==> config.mk <==
export PLATFORM = ihp-sg13g2
export DESIGN_NAME = seq_divider59_26
export DESIGN_NICKNAME = d
export VERILOG_FILES = /design/src/rtl/seq_div_pkg.sv /design/src/rtl/seq_div_step.sv /design/src/rtl/seq_divider59_26.sv
export SDC_FILE = /design/constraint.sdc
export NUM_CORES = 1
export LEC_CHECK = 0
export ABC_AREA = 1
export BUFFER_PORTS_ARGS = -buffer_cell sg13g2_buf_2
export CAP_MARGIN = 20
export CORE_ASPECT_RATIO = 1.75
export CORE_MARGIN = 22
export CORE_UTILIZATION = 56
export CTS_BUF_LIST = sg13g2_buf_4 sg13g2_buf_8 sg13g2_buf_16
export CTS_CLUSTER_DIAMETER = 60
export DETAILED_ROUTE_END_ITERATION = 12
export PLACE_DENSITY = 0.83
export REMOVE_ABC_BUFFERS = 1
export SLEW_MARGIN = 20
export SYNTH_ARGS = -nofsm -noshare
export SYNTH_HDL_FRONTEND = slang
export SYNTH_SLANG_ARGS = --single-unit
==> constraint.sdc <==
create_clock -name clk -period 3.4 [get_ports clk]
set_input_delay 0.17 -clock clk [delete_from_list [all_inputs] [get_ports clk]]
set_output_delay 0.17 -clock clk [all_outputs]
set_load 0.02 [all_outputs]
==> src/rtl/seq_div_pkg.sv <==
`default_nettype none
// ============================================================================
//  Module      : seq_div_pkg
//  Description : Shared defaults, iteration counts and state encoding for the
//                sequential restoring divider.
//  Revision    : 1.0 - initial release
// ============================================================================
package seq_div_pkg;

    // Default operand widths of the divider.
    localparam int c_dividend_w  = 59;
    localparam int c_divisor_w   = 26;

    // RUN-state cycle counts for the default dividend width: one quotient bit
    // per cycle, or two per cycle with the dividend padded to an even width.
    localparam int c_iter_radix2 = 59;
    localparam int c_iter_radix4 = 30;

    // Width of the iteration down-counter.
    localparam int c_cnt_w       = 6;

    typedef enum logic [1:0] {
        ST_IDLE = 2'd0,
        ST_RUN  = 2'd1,
        ST_DONE = 2'd2
    } state_t;

endpackage
`default_nettype wire

==> src/rtl/seq_div_step.sv <==
`default_nettype none
// ============================================================================
//  Module      : seq_div_step
//  Description : One combinational restoring-division step. Shifts the next
//                dividend bit into the partial remainder and subtracts the
//                divisor when that does not borrow.
//  Revision    : 1.0 - initial release
// ============================================================================
module seq_div_step #(
    parameter int DIVISOR_W = 26
) (
    input  logic [DIVISOR_W-1:0] i_rem,
    input  logic                 i_bit,
    input  logic [DIVISOR_W-1:0] i_divisor,
    output logic [DIVISOR_W-1:0] o_rem,
    output logic                 o_q_bit
);

    logic [DIVISOR_W:0] w_partial;
    logic [DIVISOR_W:0] w_sub;

    // Compare-and-subtract; the incoming remainder is below the divisor, so
    // the result always fits back into DIVISOR_W bits.
    always_comb begin
        w_partial = {i_rem, i_bit};
        o_q_bit   = (w_partial >= {1'b0, i_divisor});
        w_sub     = o_q_bit ? {1'b0, i_divisor} : '0;
        o_rem     = DIVISOR_W'(w_partial - w_sub);
    end

endmodule
`default_nettype wire

==> src/rtl/seq_divider59_26.sv <==
`default_nettype none
// ============================================================================
//  Module      : seq_divider59_26
//  Description : Sequential unsigned restoring divider (59-bit dividend,
//                26-bit divisor), MSB first. Divide-by-zero is reported in two
//                cycles without iterating.
//                Define SEQ_DIV_RADIX4_EN to retire two quotient bits per
//                cycle (dividend zero-extended to an even width).
//  Revision    : 1.0 - initial release
// ============================================================================
module seq_divider59_26
    import seq_div_pkg::*;
#(
    parameter int DIVIDEND_W = c_dividend_w,
    parameter int DIVISOR_W  = c_divisor_w
) (
    input  logic                  clk,
    input  logic                  reset,
    input  logic                  start,
    input  logic [DIVIDEND_W-1:0] dividend,
    input  logic [DIVISOR_W-1:0]  divisor,
    output logic                  busy,
    output logic                  done,
    output logic [DIVIDEND_W-1:0] quotient,
    output logic [DIVISOR_W-1:0]  remainder,
    output logic                  div_zero
);

`ifdef SEQ_DIV_RADIX4_EN
    localparam int c_radix_bits = 2;
    localparam int c_iter       = c_iter_radix4;
`else
    localparam int c_radix_bits = 1;
    localparam int c_iter       = c_iter_radix2;
`endif
    // Working quotient register width: the dividend, padded when needed so
    // that every iteration consumes exactly c_radix_bits bits.
    localparam int                 c_q_w      = c_iter * c_radix_bits;
    localparam logic [c_cnt_w-1:0] c_cnt_load = c_cnt_w'(c_iter - 1);

    state_t                 r_state;
    state_t                 w_next_state;
    logic                   w_busy;

    logic [c_q_w-1:0]       r_q;
    logic [DIVISOR_W-1:0]   r_rem;
    logic [DIVISOR_W-1:0]   r_divisor;
    logic [c_cnt_w-1:0]     r_cnt;
    logic                   r_div_zero;
    logic                   r_done;

    logic [c_q_w-1:0]       w_q_next;
    logic [DIVISOR_W-1:0]   w_rem_next;
    logic [DIVISOR_W-1:0]   w_rem_a;
    logic                   w_qb_a;

    // First (or only) conditional-subtract stage, fed by the dividend MSB.
    seq_div_step #(
        .DIVISOR_W (DIVISOR_W)
    ) u_step_a (
        .i_rem     (r_rem),
        .i_bit     (r_q[c_q_w-1]),
        .i_divisor (r_divisor),
        .o_rem     (w_rem_a),
        .o_q_bit   (w_qb_a)
    );

`ifdef SEQ_DIV_RADIX4_EN
    logic [DIVISOR_W-1:0]   w_rem_b;
    logic                   w_qb_b;

    // Second chained stage consumes the next dividend bit in the same cycle.
    seq_div_step #(
        .DIVISOR_W (DIVISOR_W)
    ) u_step_b (
        .i_rem     (w_rem_a),
        .i_bit     (r_q[c_q_w-2]),
        .i_divisor (r_divisor),
        .o_rem     (w_rem_b),
        .o_q_bit   (w_qb_b)
    );

    assign w_rem_next = w_rem_b;
    assign w_q_next   = {r_q[c_q_w-3:0], w_qb_a, w_qb_b};
`else
    assign w_rem_next = w_rem_a;
    assign w_q_next   = {r_q[c_q_w-2:0], w_qb_a};
`endif

    // State register.
    always_ff @(posedge clk) begin
        if (reset) begin
            r_state <= ST_IDLE;
        end else begin
            r_state <= w_next_state;
        end
    end

    // Next-state decode and busy flag.
    always_comb begin
        w_next_state = r_state;
        w_busy       = 1'b0;
        case (r_state)
            ST_IDLE: begin
                if (start) begin
                    w_next_state = (divisor == '0) ? ST_DONE : ST_RUN;
                end
            end
            ST_RUN: begin
                w_busy = 1'b1;
                if (r_cnt == '0) begin
                    w_next_state = ST_DONE;
                end
            end
            ST_DONE: begin
                w_busy       = 1'b1;
                w_next_state = ST_IDLE;
            end
            default: begin
                w_next_state = ST_IDLE;
            end
        endcase
    end

    // Operand capture, iteration datapath and done pulse. The quotient shift
    // register starts out holding the dividend; each RUN cycle shifts dividend
    // bits out at the top and quotient bits in at the bottom.
    always_ff @(posedge clk) begin
        if (reset) begin
            r_q        <= '0;
            r_rem      <= '0;
            r_divisor  <= '0;
            r_cnt      <= '0;
            r_div_zero <= 1'b0;
            r_done     <= 1'b0;
        end else begin
            r_done <= 1'b0;
            case (r_state)
                ST_IDLE: begin
                    if (start) begin
                        r_divisor <= divisor;
                        r_cnt     <= c_cnt_load;
                        if (divisor == '0) begin
                            r_q        <= '1;
                            r_rem      <= dividend[DIVISOR_W-1:0];
                            r_div_zero <= 1'b1;
                        end else begin
                            r_q        <= c_q_w'(dividend);
                            r_rem      <= '0;
                            r_div_zero <= 1'b0;
                        end
                    end
                end
                ST_RUN: begin
                    r_q    <= w_q_next;
                    r_rem  <= w_rem_next;
                    r_cnt  <= r_cnt - 1'b1;
                    r_done <= (r_cnt == '0);
                end
                ST_DONE: begin
                    // Divide-by-zero results were written at acceptance; the
                    // pulse is raised on the way out of DONE.
                    r_done <= r_div_zero;
                end
                default: begin
                    r_done <= 1'b0;
                end
            endcase
        end
    end

    assign busy      = w_busy;
    assign done      = r_done;
    assign quotient  = r_q[DIVIDEND_W-1:0];
    assign remainder = r_rem;
    assign div_zero  = r_div_zero;

endmodule
`default_nettype wire
After elaboration in Yosys (flattened, before gate mapping)
Index checks and enable logic that the tools add are counted.
{"block": "word_totals", "register_bits": 121, "latchBits": 0, "ramBits": 0, "romBits": 0, "wordCells": 38, "n_memories": 0}
{"block": "op_classes", "addsub": 2, "multipliers": 0, "div": 0, "n_lt_le_gt_ge": 1, "n_eq_ne": 4, "shift": 0, "muxes": 16, "n_bitwise": 0, "n_reduce_logical": 8}
{"op": "2-to-1 mux 59 bit", "count": 2}
{"op": "one-hot mux 59 bit (2 select lines)", "count": 1}
{"op": "2-to-1 mux 26 bit", "count": 3}
{"op": "one-hot mux 26 bit (2 select lines)", "count": 1}
{"op": ">= comparator 27 x 26 -> 1 bit", "count": 1}
{"op": "logical NOT 26 bit", "count": 1}
{"op": "subtractor 26 bit", "count": 1}
{"op": "one-hot mux 6 bit (2 select lines)", "count": 1}
{"op": "logical NOT 6 bit", "count": 1}
{"op": "2-to-1 mux 2 bit", "count": 3}
{"op": "2-to-1 mux 6 bit", "count": 1}
{"op": "AND reduction 2 bit", "count": 3}
{"op": "subtractor 6 x 1 -> 6 bit (second input constant)", "count": 1}
{"op": "inequality test 2 bit (second input constant)", "count": 2}
{"op": "one-hot mux 2 bit (2 select lines)", "count": 1}
{"op": "equality test 2 x 1 -> 1 bit (second input constant)", "count": 1}
{"op": "equality test 2 bit (second input constant)", "count": 1}
{"op": "logical NOT 2 bit", "count": 1}
{"op": "2-to-1 mux 1 bit", "count": 2}
{"op": "one-hot mux 1 bit (2 select lines)", "count": 1}
{"op": "nonzero test 2 bit", "count": 1}
{"op": "OR reduction 2 bit", "count": 1}

Logic depth before layout (Yosys ltp)
Gate-level depths: netlist of run 1.
{"block": "logic_depth", "ltp_word": 4, "depth_mapped": 49, "mapped_depth_nobuf": 48}

Cells and area by module
From an unflattened synthesis of run 1, not the netlist that was laid out.
{"block": "hier_totals", "hier_cells": 1105, "area_unflattened_um2": 14638.2}
{"module": "seq_divider59_26", "n_inst": 1, "cells_each": 762, "area_per_inst_um2": 11583.1, "seq_area_each_um2": 5927.6}
{"module": "seq_div_step", "n_inst": 1, "cells_each": 343, "area_per_inst_um2": 3055.1, "seq_area_each_um2": 0.0}

Worst setup path after synthesis of run 1
OpenSTA, ideal clock, no wires.
{"block": "synth_timing", "path_type": "register to register", "start": "reg r_rem[1] (netlist: remainder[1])", "end": "reg r_rem[25] (netlist: remainder[25])", "setup_ns": 0.124, "t_arrival_ns": 2.935, "setup_slack_ns": 0.342, "stages_incl_launch_ff": 49, "path_buffers": 1, "period_less_slack_ns": 3.058, "cell_sequence": "dfrbpq_1 > inv_4 > nor2_2 > nor2_1 > nand2_1 > nand2_1 > nand2_2 > nand2_2 > nand2_2 > nand2_2 > nand2_2 > nand2_2 > nand2_2 > nand2_2 > nand2_2 > nand2_2 > nand2_2 > buf_8 > [13 not listed] > nand3_1 > nand2_2 > nand3_1 > nand2_2 > nand3_1 > nand2_2 > nand2_2 > nand2_2 > nand2_2 > nand2_2 > nand2_2 > nand2_2 > nand3_1 > nand2_2 > nand2_2 > nand2_1 > nand3_1 > a21oi_1"}
{"block": "synth_via", "elab_chain_len": 4}
{"element": "start, declared", "line": "seq_divider59_26.sv:46", "rtl": "logic [DIVISOR_W-1:0] r_rem;"}
{"element": "start signal, assigned", "line": "seq_divider59_26.sv:145", "rtl": "r_rem <= dividend[DIVISOR_W-1:0];"}
{"element": "start signal, assigned", "line": "seq_divider59_26.sv:156", "rtl": "r_rem <= w_rem_next;"}
{"element": ">= comparator 27 x 26 -> 1 bit", "line": "seq_div_step.sv:26", "rtl": "o_q_bit = (w_partial >= {1'b0, i_divisor});"}
{"element": "2-to-1 mux 26 bit", "line": "seq_div_step.sv:27", "rtl": "w_sub = o_q_bit ? {1'b0, i_divisor} : '0;"}
{"element": "subtractor 26 bit (*)", "line": "seq_div_step.sv:28", "rtl": "o_rem = DIVISOR_W'(w_partial - w_sub);"}
{"element": "one-hot mux 26 bit (2 select lines) (*)", "line": "seq_divider59_26.sv:138", "rtl": "case (r_state)"}
Mark *: on every way between the ends. The rest lies on a longest branch, timed or not.
A chain may end at the register's enable or synchronous reset.

Final worst setup path of run 1
{"block": "layout_timing", "start": "reg r_rem[0] (netlist: remainder[0])", "end": "reg r_rem[25] (netlist: remainder[25])"}
Same word-level chain as after synthesis.

==> impl_metrics.toml, run 1 <==
[status]
status = "finished with violations"
violations = "max-fanout violations, negative setup slack"

[drt]
wl_mm = 34.0
wl_per_cell_um = 25.0
num_vias = 8000
antenna_left = 0
vias_per_cell = 5.89
drt_iter0_drc = 516
drt_pass1_iterations = 5
post-route-drc-count = 0

[yosys]
synth_compound_area_frac = 0.254
synthTopCellsByArea = "dfrbpq_1, a21oi_1, a221oi_1"
synth_area_um2 = 13200
syn_inst = 952
synth_xor_area_frac = 0.00110
syn_area_per_cell_um2 = 13.9
synth_comb_area_leader = "compound AO/OA/AOI/OAI gates"
yosysTopAreaCellShare = 0.448
yosysTopAreaCell = "dfrbpq_1"
ys_seq_area_frac = 0.448
ys_ff_latch = 121
synthMuxAreaShare = 0
yosysWarnings = 1
synth_cell_type_count = 32
synth-simple-area-share = 0.202

[grt]
grt_use_total = 0.112
grt_pass1_vias = 7372
antenna_found_initial = 0
grt_max_degree = 17
grt_pass1_wl_mm = 50.5
overflow = 0

[setup_path]
worstReg2RegStart = "remainder[0]"
critPathArrivalTime_ns = 3.72
ff2ff_path_depth = 48
rrSetupSlack_ns = -0.07
cp-startpoint = "remainder[0]"
r2r_end = "remainder[25]"
cpMaxStageDelayCell = "dfrbpq_2"
endpoint = "remainder[25]"
critPathMaxStageDelay_ns = 0.19
cpMostUsedCell = "nand2_2"
critPathRequiredTime_ns = 3.65
critPathKind = "flip-flop to flip-flop"
start_kind = "flip-flop"
end_kind = "flip-flop"
crit_path_max_fanout = 7

[finish]
antennaDiodeCount = 0
syn2layout_area_growth_pct = 34.6
instances_no_fill = 1358
seq_area_um2 = 5960
nets = 1441
drive_gt1_frac = 0.234
final_util = 0.766
design_area_um2 = 17800
multi_input_area_um2 = 6140
num-fill-cells = 1072

[clocking]
clkTransAtPathRegs_ns = 0.03
htreeDepth = 5
clockBufferDepth = 3
cts_tree = "built"
cts-root-buf = "buf_8"
cts-buffers-inserted = 49
clock-sinks = 121
insertion_delay_ns = 0.37

[place]
io_buffers = 175
gp_congestion = 0.586
placed_cells = 1270
placed_area_um2 = 15900
place_hpwl_mm = 26.8

[timing]
finalCritPeriodShare = 1.02
rsz0062_at_grt = "yes"
worst_clock_skew_ns = 0.00984
hold_viol = 0
whs_ns = 0.0104
drv_fanout = 1
tightestPinTransition_ns = 0.629
fmax_mhz = 288
min_period_ns = 3.47
setup_viol_count_final = 3
slew_violations = 0
layout_setup_ws_ns = -0.0692
relSlewSlack = 0.749

[floorplan]
rows = 53
n_tap_cell = 0
die_area_um2 = 39700
start_util = 0.569
fp.dieW_um = 160
coreArea_um2 = 23300
io_pins = 176
die_h_um = 247

[pwr]
cellLeakagePower_uw = 0.455
power_density_nw_per_um2 = 300
ir_worst_vdd_mv = 5.84

[hold_path]
min_path_type = "input pin to flip-flop"

[flow_run]
cap_violations = 0
## layer usage
metal,vias up,share of wire,wire length [um],global-route usage
Metal3,370,0.41,13900,0.159
Metal2,3558,0.51,17500,0.296
Metal1,4072,-,-,-
Metal5,-,0,0,0
Metal4,0,0.078,2640,0.0113
## sequential cells by signal (all words and copies together), names as in the netlist
name / flops
div_zero: 1
done: 1
quotient: 59
r_cnt: 6
r_divisor: 26
r_state: 2
remainder: 26
## how the worst min path moves through the flow
stage	start	end	slack, ns	cells after the start
4_1_cts	dividend[32]	quotient[32]	0.0005	3
2_1_floorplan	reset	r_cnt[1]	0.22	1
3_3_place_gp	r_divisor[12]	r_divisor[12]	0.29	2
6_report	divisor[1]	r_divisor[1]	0.01	3
5_1_grt	dividend[32]	quotient[32]	0.0006	3
3_5_place_dp	quotient[52]	quotient[52]	0.31	2
## what timing repair did
item	4_1_cts	5_1_grt
hold endpoints to repair	6	2
hold buffers	6	2
endpoints found under the setup margin	2	8
pin swaps	0	25
gates resized for setup	1	40
setup buffers	1	24
## metrics by stage
step	setup TNS [ns]	setup slack [ns]	total power (uW)
global placement	0	0.125	3290
floorplan	-216.52	-2.90	2950
CTS	0	0.00510	5280
finish	-0.123	-0.0692	5350
global route	-1.22	-0.268	5560
detailed placement	0	0.0144	3310
## critical path: cells and delay by family, from the launching register on
kind | cells | cell delay (ns)
flip-flops | 1 | 0.19
buffers and inverters | 1 | 0.04
AO/OA/AOI/OAI | 1 | 0.07
AND/OR/NAND/NOR | 46 | 3.06
## Yosys cell counts
master / number
nor3_2: 2
nand2b_2: 1
a21o_1: 5
tiehi: 1
nand2_1: 69
a21oi_2: 2
or4_1: 1
nand2_2: 31
and3_1: 1
nor2_1: 85
o21ai_1: 109
nor4_1: 8
buf_8: 1
nor2_2: 3
nand4_1: 4
inv_1: 125
dfrbpq_1: 121
inv_2: 9
xor2_1: 1
a22oi_1: 8
buf_1: 62
nor2b_1: 19
inv_4: 2
nand3b_1: 10
nor4_2: 1
a21oi_1: 124
a221oi_1: 74
nor2b_2: 3
nand2b_1: 21
nand3_1: 38
buf_2: 1
nor3_1: 10
## cell usage in the layout (no fill, tap or decap), types with 9 or more instances in the layout
cell and n:
tiehi 121, inv_2 13, nand2_2 40, buf_1 110, nand3_1 38, nand2b_1 21
nor3_1 9, nand3b_1 10, dfrbpq_2 17, inv_1 127, nand2_1 60, buf_16 16
nor2b_1 19, nor2_1 82, a21oi_1 121, buf_2 176, o21ai_1 109, dfrbpq_1 104
buf_8 33, a221oi_1 74
## power breakdown
group / internal [uW] / switching [uW]
Combinational: 426 / 735
Clock: 1400 / 556
Sequential: 2150 / 87.6
Total: 3970 / 1380
## cells by family after synthesis
kind of cell	after synthesis
xor+xnor	1
compound gates	322
simple gates	307
other cells	1
buf+inv	200
flops	121
## cell type report
| class | instances | share of cell area |
|---|---|---|
| clock buffers | 49 | 0.0844 |
| clock inverters | 7 | 0.00214 |
| inverters | 136 | 0.0438 |
| multi-input cells | 630 | 0.344 |
| flip-flops and latches | 121 | 0.334 |
| tie cells | 121 | 0.0493 |
| repair buffers | 294 | 0.142 |
(Power assumes the default switching activity.)
==> run 2: changes to the inputs <==
--- a/config.mk
+++ b/config.mk
@@ -14,6 +14,7 @@
 export CTS_BUF_LIST = sg13g2_buf_4 sg13g2_buf_8 sg13g2_buf_16
 export CTS_CLUSTER_DIAMETER = 60
 export DETAILED_ROUTE_END_ITERATION = 12
+export MAX_ROUTING_LAYER = Metal4
 export PLACE_DENSITY = 0.83
 export REMOVE_ABC_BUFFERS = 1
 export SLEW_MARGIN = 20
==> run 2 against run 1 <==
- the flow still finishes with violations (max-fanout violations, negative setup slack)
- non-clock buffer count is 3 lower
- sequential share of layout area grew 0.065 points
- via count rose by 0.56%
- die area unchanged
- clock skew is essentially flat
- critical endpoint unchanged
- highest routed layer unchanged
==> impl_metrics.toml, run 2 (synthesized netlist as in run 1, its figures left out) <==
[place]
io_buffers = 175
placed_cells = 1270
dp_slack_ns = 0.0144
gp_congestion = 0.738
place_hpwl_mm = 26.8
placed_area_um2 = 15900

[drt]
antenna_left = 0
wl_per_cell_um = 25.0
route.metal4.wl_mm = 2.77
post-route-drc-count = 0
drt_pass1_iterations = 5
metal3_length_mm = 13.8
vias_per_cell = 5.94
drt_iter0_drc = 503
metal2Wirelength_mm = 17.4
num_vias = 8045
wl_mm = 33.9

[setup_path]
critPathMaxStageDelay_ns = 0.20
end_kind = "flip-flop"
critPathRequiredTime_ns = 3.65
critPathKind = "flip-flop to flip-flop"
cpMaxStageDelayCell = "dfrbpq_2"
critPathArrivalTime_ns = 3.71
crit_family = "simple AND/OR/NAND/NOR gates"
start_kind = "flip-flop"
crit_path_max_fanout = 7
cpMostUsedCell = "nand2_2"
path_buf_inv = 1

[timing]
layout_setup_ws_ns = -0.0608
relSlewSlack = 0.753
min_period_ns = 3.46
whs_ns = 0.0231
slew_violations = 0
drv_fanout = 1
setup_viol_count_final = 3
tightestPinTransition_ns = 0.619
worst_clock_skew_ns = 0.00960
rsz0062_at_grt = "yes"
fmax_mhz = 289
finalCritPeriodShare = 1.02
hold_viol = 0

[finish]
drive_gt1_frac = 0.233
final_common_cell = "buf_2"
instances_no_fill = 1355
antennaDiodeCount = 0
syn2layout_area_growth_pct = 34.3
largest_reg_flops = 59
nets = 1438
layout_common_cells = "buf_2, inv_1, a21oi_1, tiehi, o21ai_1"
design_area_um2 = 17800

[clocking]
cts_tree = "built"
insertion_delay_ns = 0.37
cts-root-buf = "buf_8"
htreeDepth = 5
clockBufferDepth = 3
cts-buffers-inserted = 49
clkTransAtPathRegs_ns = 0.03
clock-sinks = 121

[grt]
antenna_found_initial = 0
grt_pass1_vias = 7417
grt_max_degree = 17
grt_pass1_wl_mm = 50.5
overflow = 0
grt_use_total = 0.155

[pwr]
ir_worst_vdd_mv = 5.83
power_density_nw_per_um2 = 301
power.total_uw = 5340
cellLeakagePower_uw = 0.457

[floorplan]
coreArea_um2 = 23300
fp.dieW_um = 160
start_util = 0.569
die_area_um2 = 39700
rows = 53
die_h_um = 247
io_pins = 176
n_tap_cell = 0

[flow_run]
cap_violations = 0

[status]
violations = "max-fanout violations, negative setup slack"
status = "finished with violations"

[hold_path]
min_path_type = "input pin to flip-flop"
==> run 2: what timing repair did <==
action | 4_1_cts | 5_1_grt
gates resized for setup | 1 | 37
setup buffers | 1 | 22
hold endpoints to repair | 6 | 1
hold buffers | 6 | 1
pin swaps | 0 | 24
endpoints found under the setup margin | 2 | 8
==> run 2: where the power goes <==
part	internal (uW)	total [uW]	switching, uW
Sequential	2150	2230	86.9
Clock	1400	1950	555
Combinational	424	1160	735
Total	3970	5340	1380
==> run 2: layer usage <==
metal,global-route usage,part of all wire
Metal4,0.0113,0.082
Metal2,0.295,0.51
Metal5,-,0
Metal3,0.159,0.41
==> run 2: worst register-to-register path, delay by kind of cell (launching register included) <==
kind,cells,stage delay [ns]
and+or+nand+nor,46,3.05
DFF,1,0.20
buffers and inverters,1,0.04
AOI/OAI and AO/OA,1,0.07
==> run 2: area by class of cell <==
class / count / area, um^2
Tie cell: 121 / 878
Multi-Input combinational cell: 630 / 6130
Timing Repair Buffer: 291 / 2490
Clock inverter: 7 / 38.1
Clock buffer: 49 / 1500
Sequential cell: 121 / 5960
Inverter: 136 / 777
Fill cell: 1075 / 5490
==> run 2: metrics by stage <==
| step | util | TNS [ns] |
|---|---|---|
| after detailed placement | 0.681 | 0 |
| after floorplan | - | -216.52 |
| after CTS | 0.752 | 0 |
| final | 0.764 | -0.107 |
| after global routing | 0.764 | -1.26 |
| after global placement | 0.681 | 0 |
==> run 2: worst paths after layout <==
kind                                      end  slack (ns)  cells past startpoint    startpoint
worst max register to register  remainder[25]       -0.06                     48  remainder[0]
worst min-delay path             quotient[47]        0.02                      3  dividend[47]
worst min register to register   r_divisor[7]        0.31                      2  r_divisor[7]
worst max-delay path            remainder[25]       -0.06                     48  remainder[0]
==> run 3: changes to the inputs <==
==> constraint.sdc (replaced) <==
create_clock -name clk -period 3.7 [get_ports clk]
set_input_delay 0.185 -clock clk [delete_from_list [all_inputs] [get_ports clk]]
set_output_delay 0.185 -clock clk [all_outputs]
set_load 0.1 [all_outputs]
==> run 3 against run 2 <==
- the run ends with max-fanout violations unresolved
- first-iteration DRC count down 3.6%
- sequential share of layout area fell by 0.19 points
- die area stayed put
- setup slack improved by 0.29 ns
- global-route usage decreased by 0.24 points
- critical path depth shrank 1
- clock skew increased by 0.011 ns
- wire length is 0.71% lower
- via count decreased by 0.47%
- clock-buffer cell count unchanged
- maximum frequency down 0.27%
- core utilization grew 0.055 points
==> impl_metrics.toml, run 3 (synthesized netlist as in run 1, its figures left out) <==
[grt]
overflow = 0
antenna_found_initial = 0
grt_max_degree = 17
grt_use_total = 0.153
grt_pass1_vias = 7398
grt_pass1_wl_mm = 49.6

[setup_path]
start_kind = "flip-flop"
cpMostUsedCell = "nand2_2"
critPathMaxStageDelay_ns = 0.24
critPathRequiredTime_ns = 3.95
crit_path_max_fanout = 6
critPathArrivalTime_ns = 3.72
worstReg2RegStart = "r_divisor[1]"
cp-startpoint = "r_divisor[1]"
cpMaxStageDelayCell = "dfrbpq_1"
endpoint = "remainder[25]"
end_kind = "flip-flop"
r2r_end = "remainder[25]"
ff2ff_path_depth = 47
critPathKind = "flip-flop to flip-flop"
rrSetupSlack_ns = 0.23

[clocking]
cts-root-buf = "buf_8"
clockBufferDepth = 3
cts-buffers-inserted = 49
htreeDepth = 5
insertion_delay_ns = 0.38
clkTransAtPathRegs_ns = 0.02
cts_tree = "built"
clock-sinks = 121

[drt]
wl_per_cell_um = 25.0
num_vias = 8007
drt_iter0_drc = 485
top_layer_used = "Metal4"
wl_mm = 33.7
route.metal4.wl_mm = 2.64
antenna_left = 0
metal2Wirelength_mm = 17.3
drt_pass1_iterations = 5
post-route-drc-count = 0
vias_per_cell = 5.94
metal3_length_mm = 13.8

[floorplan]
rows = 53
start_util = 0.569
io_pins = 176
coreArea_um2 = 23300
die_h_um = 247
n_tap_cell = 0
die_area_um2 = 39700
fp.dieW_um = 160

[timing]
whs_ns = 0.0209
tightestPinTransition_ns = 0.537
hold_viol = 0
slew_violations = 0
finalCritPeriodShare = 0.938
min_period_ns = 3.47
drv_fanout = 1
fmax_mhz = 288
worst_clock_skew_ns = 0.0204
layout_setup_ws_ns = 0.230
relSlewSlack = 0.786
setup_viol_count_final = 0

[status]
violations = "max-fanout violations"
status = "finished with violations"

[place]
placed_cells = 1265
placed_area_um2 = 15800
io_buffers = 175
place_hpwl_mm = 26.6
dp_slack_ns = 0.253
gp_congestion = 0.740

[finish]
final_util = 0.765
syn2layout_area_growth_pct = 34.4
largest_reg_flops = 59
design_area_um2 = 17800
antennaDiodeCount = 0
nets = 1432
drive_gt1_frac = 0.208
layout_common_cells = "buf_2, inv_1, a21oi_1"
instances_no_fill = 1349
final_common_cell = "buf_2"

[hold_path]
min_path_type = "input pin to flip-flop"

[pwr]
power_density_nw_per_um2 = 293
cellLeakagePower_uw = 0.468
ir_worst_vdd_mv = 5.49

[flow_run]
cap_violations = 0
run 3: cell types whose count changed in the layout (fill, tap and decap cells not counted), sizes merged:
cell         previous run  this run
buf                   333       309
dlygate4sd3             7        25
run 3: final cells by class:
class / instances / area (um^2)
timing repair buffer: 285 / 2610
inverter: 136 / 767
sequential: 121 / 5930
clock inverter: 7 / 38.1
multi-input combinational: 630 / 6070
fill: 1039 / 5480
tie: 121 / 878
clock buffer: 49 / 1500
run 3: per-layer routing:
metal,up-vias,global-route usage
Metal5,-,-
Metal4,0,0.00504
Metal3,399,0.156
Metal2,3557,0.297
Metal1,4051,-
run 3: how the worst min path moves through the flow:
stage                        startpoint             to  slack [ns]  cells after the start
after floorplan                   reset       r_cnt[1]        0.24                      1
after global placement         r_cnt[2]       r_cnt[2]        0.29                      2
after detailed placement  r_divisor[12]  r_divisor[12]        0.29                      2
after CTS                    divisor[2]   r_divisor[2]       0.004                      3
after global routing       dividend[33]   quotient[33]      -0.008                      3
final                        divisor[2]   r_divisor[2]        0.02                      3
run 3: what timing repair did:
action	in CTS	in global routing
hold endpoints to repair	4	23
setup buffers	0	3
hold buffers	2	23
gates resized for setup	0	2
endpoints found under the setup margin	0	2
run 3: critical path, delay by kind of cell, from the launching register on:
family	cells	cell delay (ns)
and+or+nand+nor	46	3.05
DFF	1	0.24
AOI/OAI and AO/OA	1	0.07
run 3: where the power goes:
part	total [uW]	internal [uW]	switching [uW]
sequential	2050	1970	81.2
combinational	1360	380	981
clock	1800	1280	511
total	5210	3630	1570
run 3: through the flow:
step / power [uW] / TNS (ns)
6_report: 5210 / 0
5_1_grt: 5410 / -0.00316
4_1_cts: 5180 / 0
3_5_place_dp: 3370 / 0
3_3_place_gp: 3350 / 0
2_1_floorplan: 3050 / -188.47
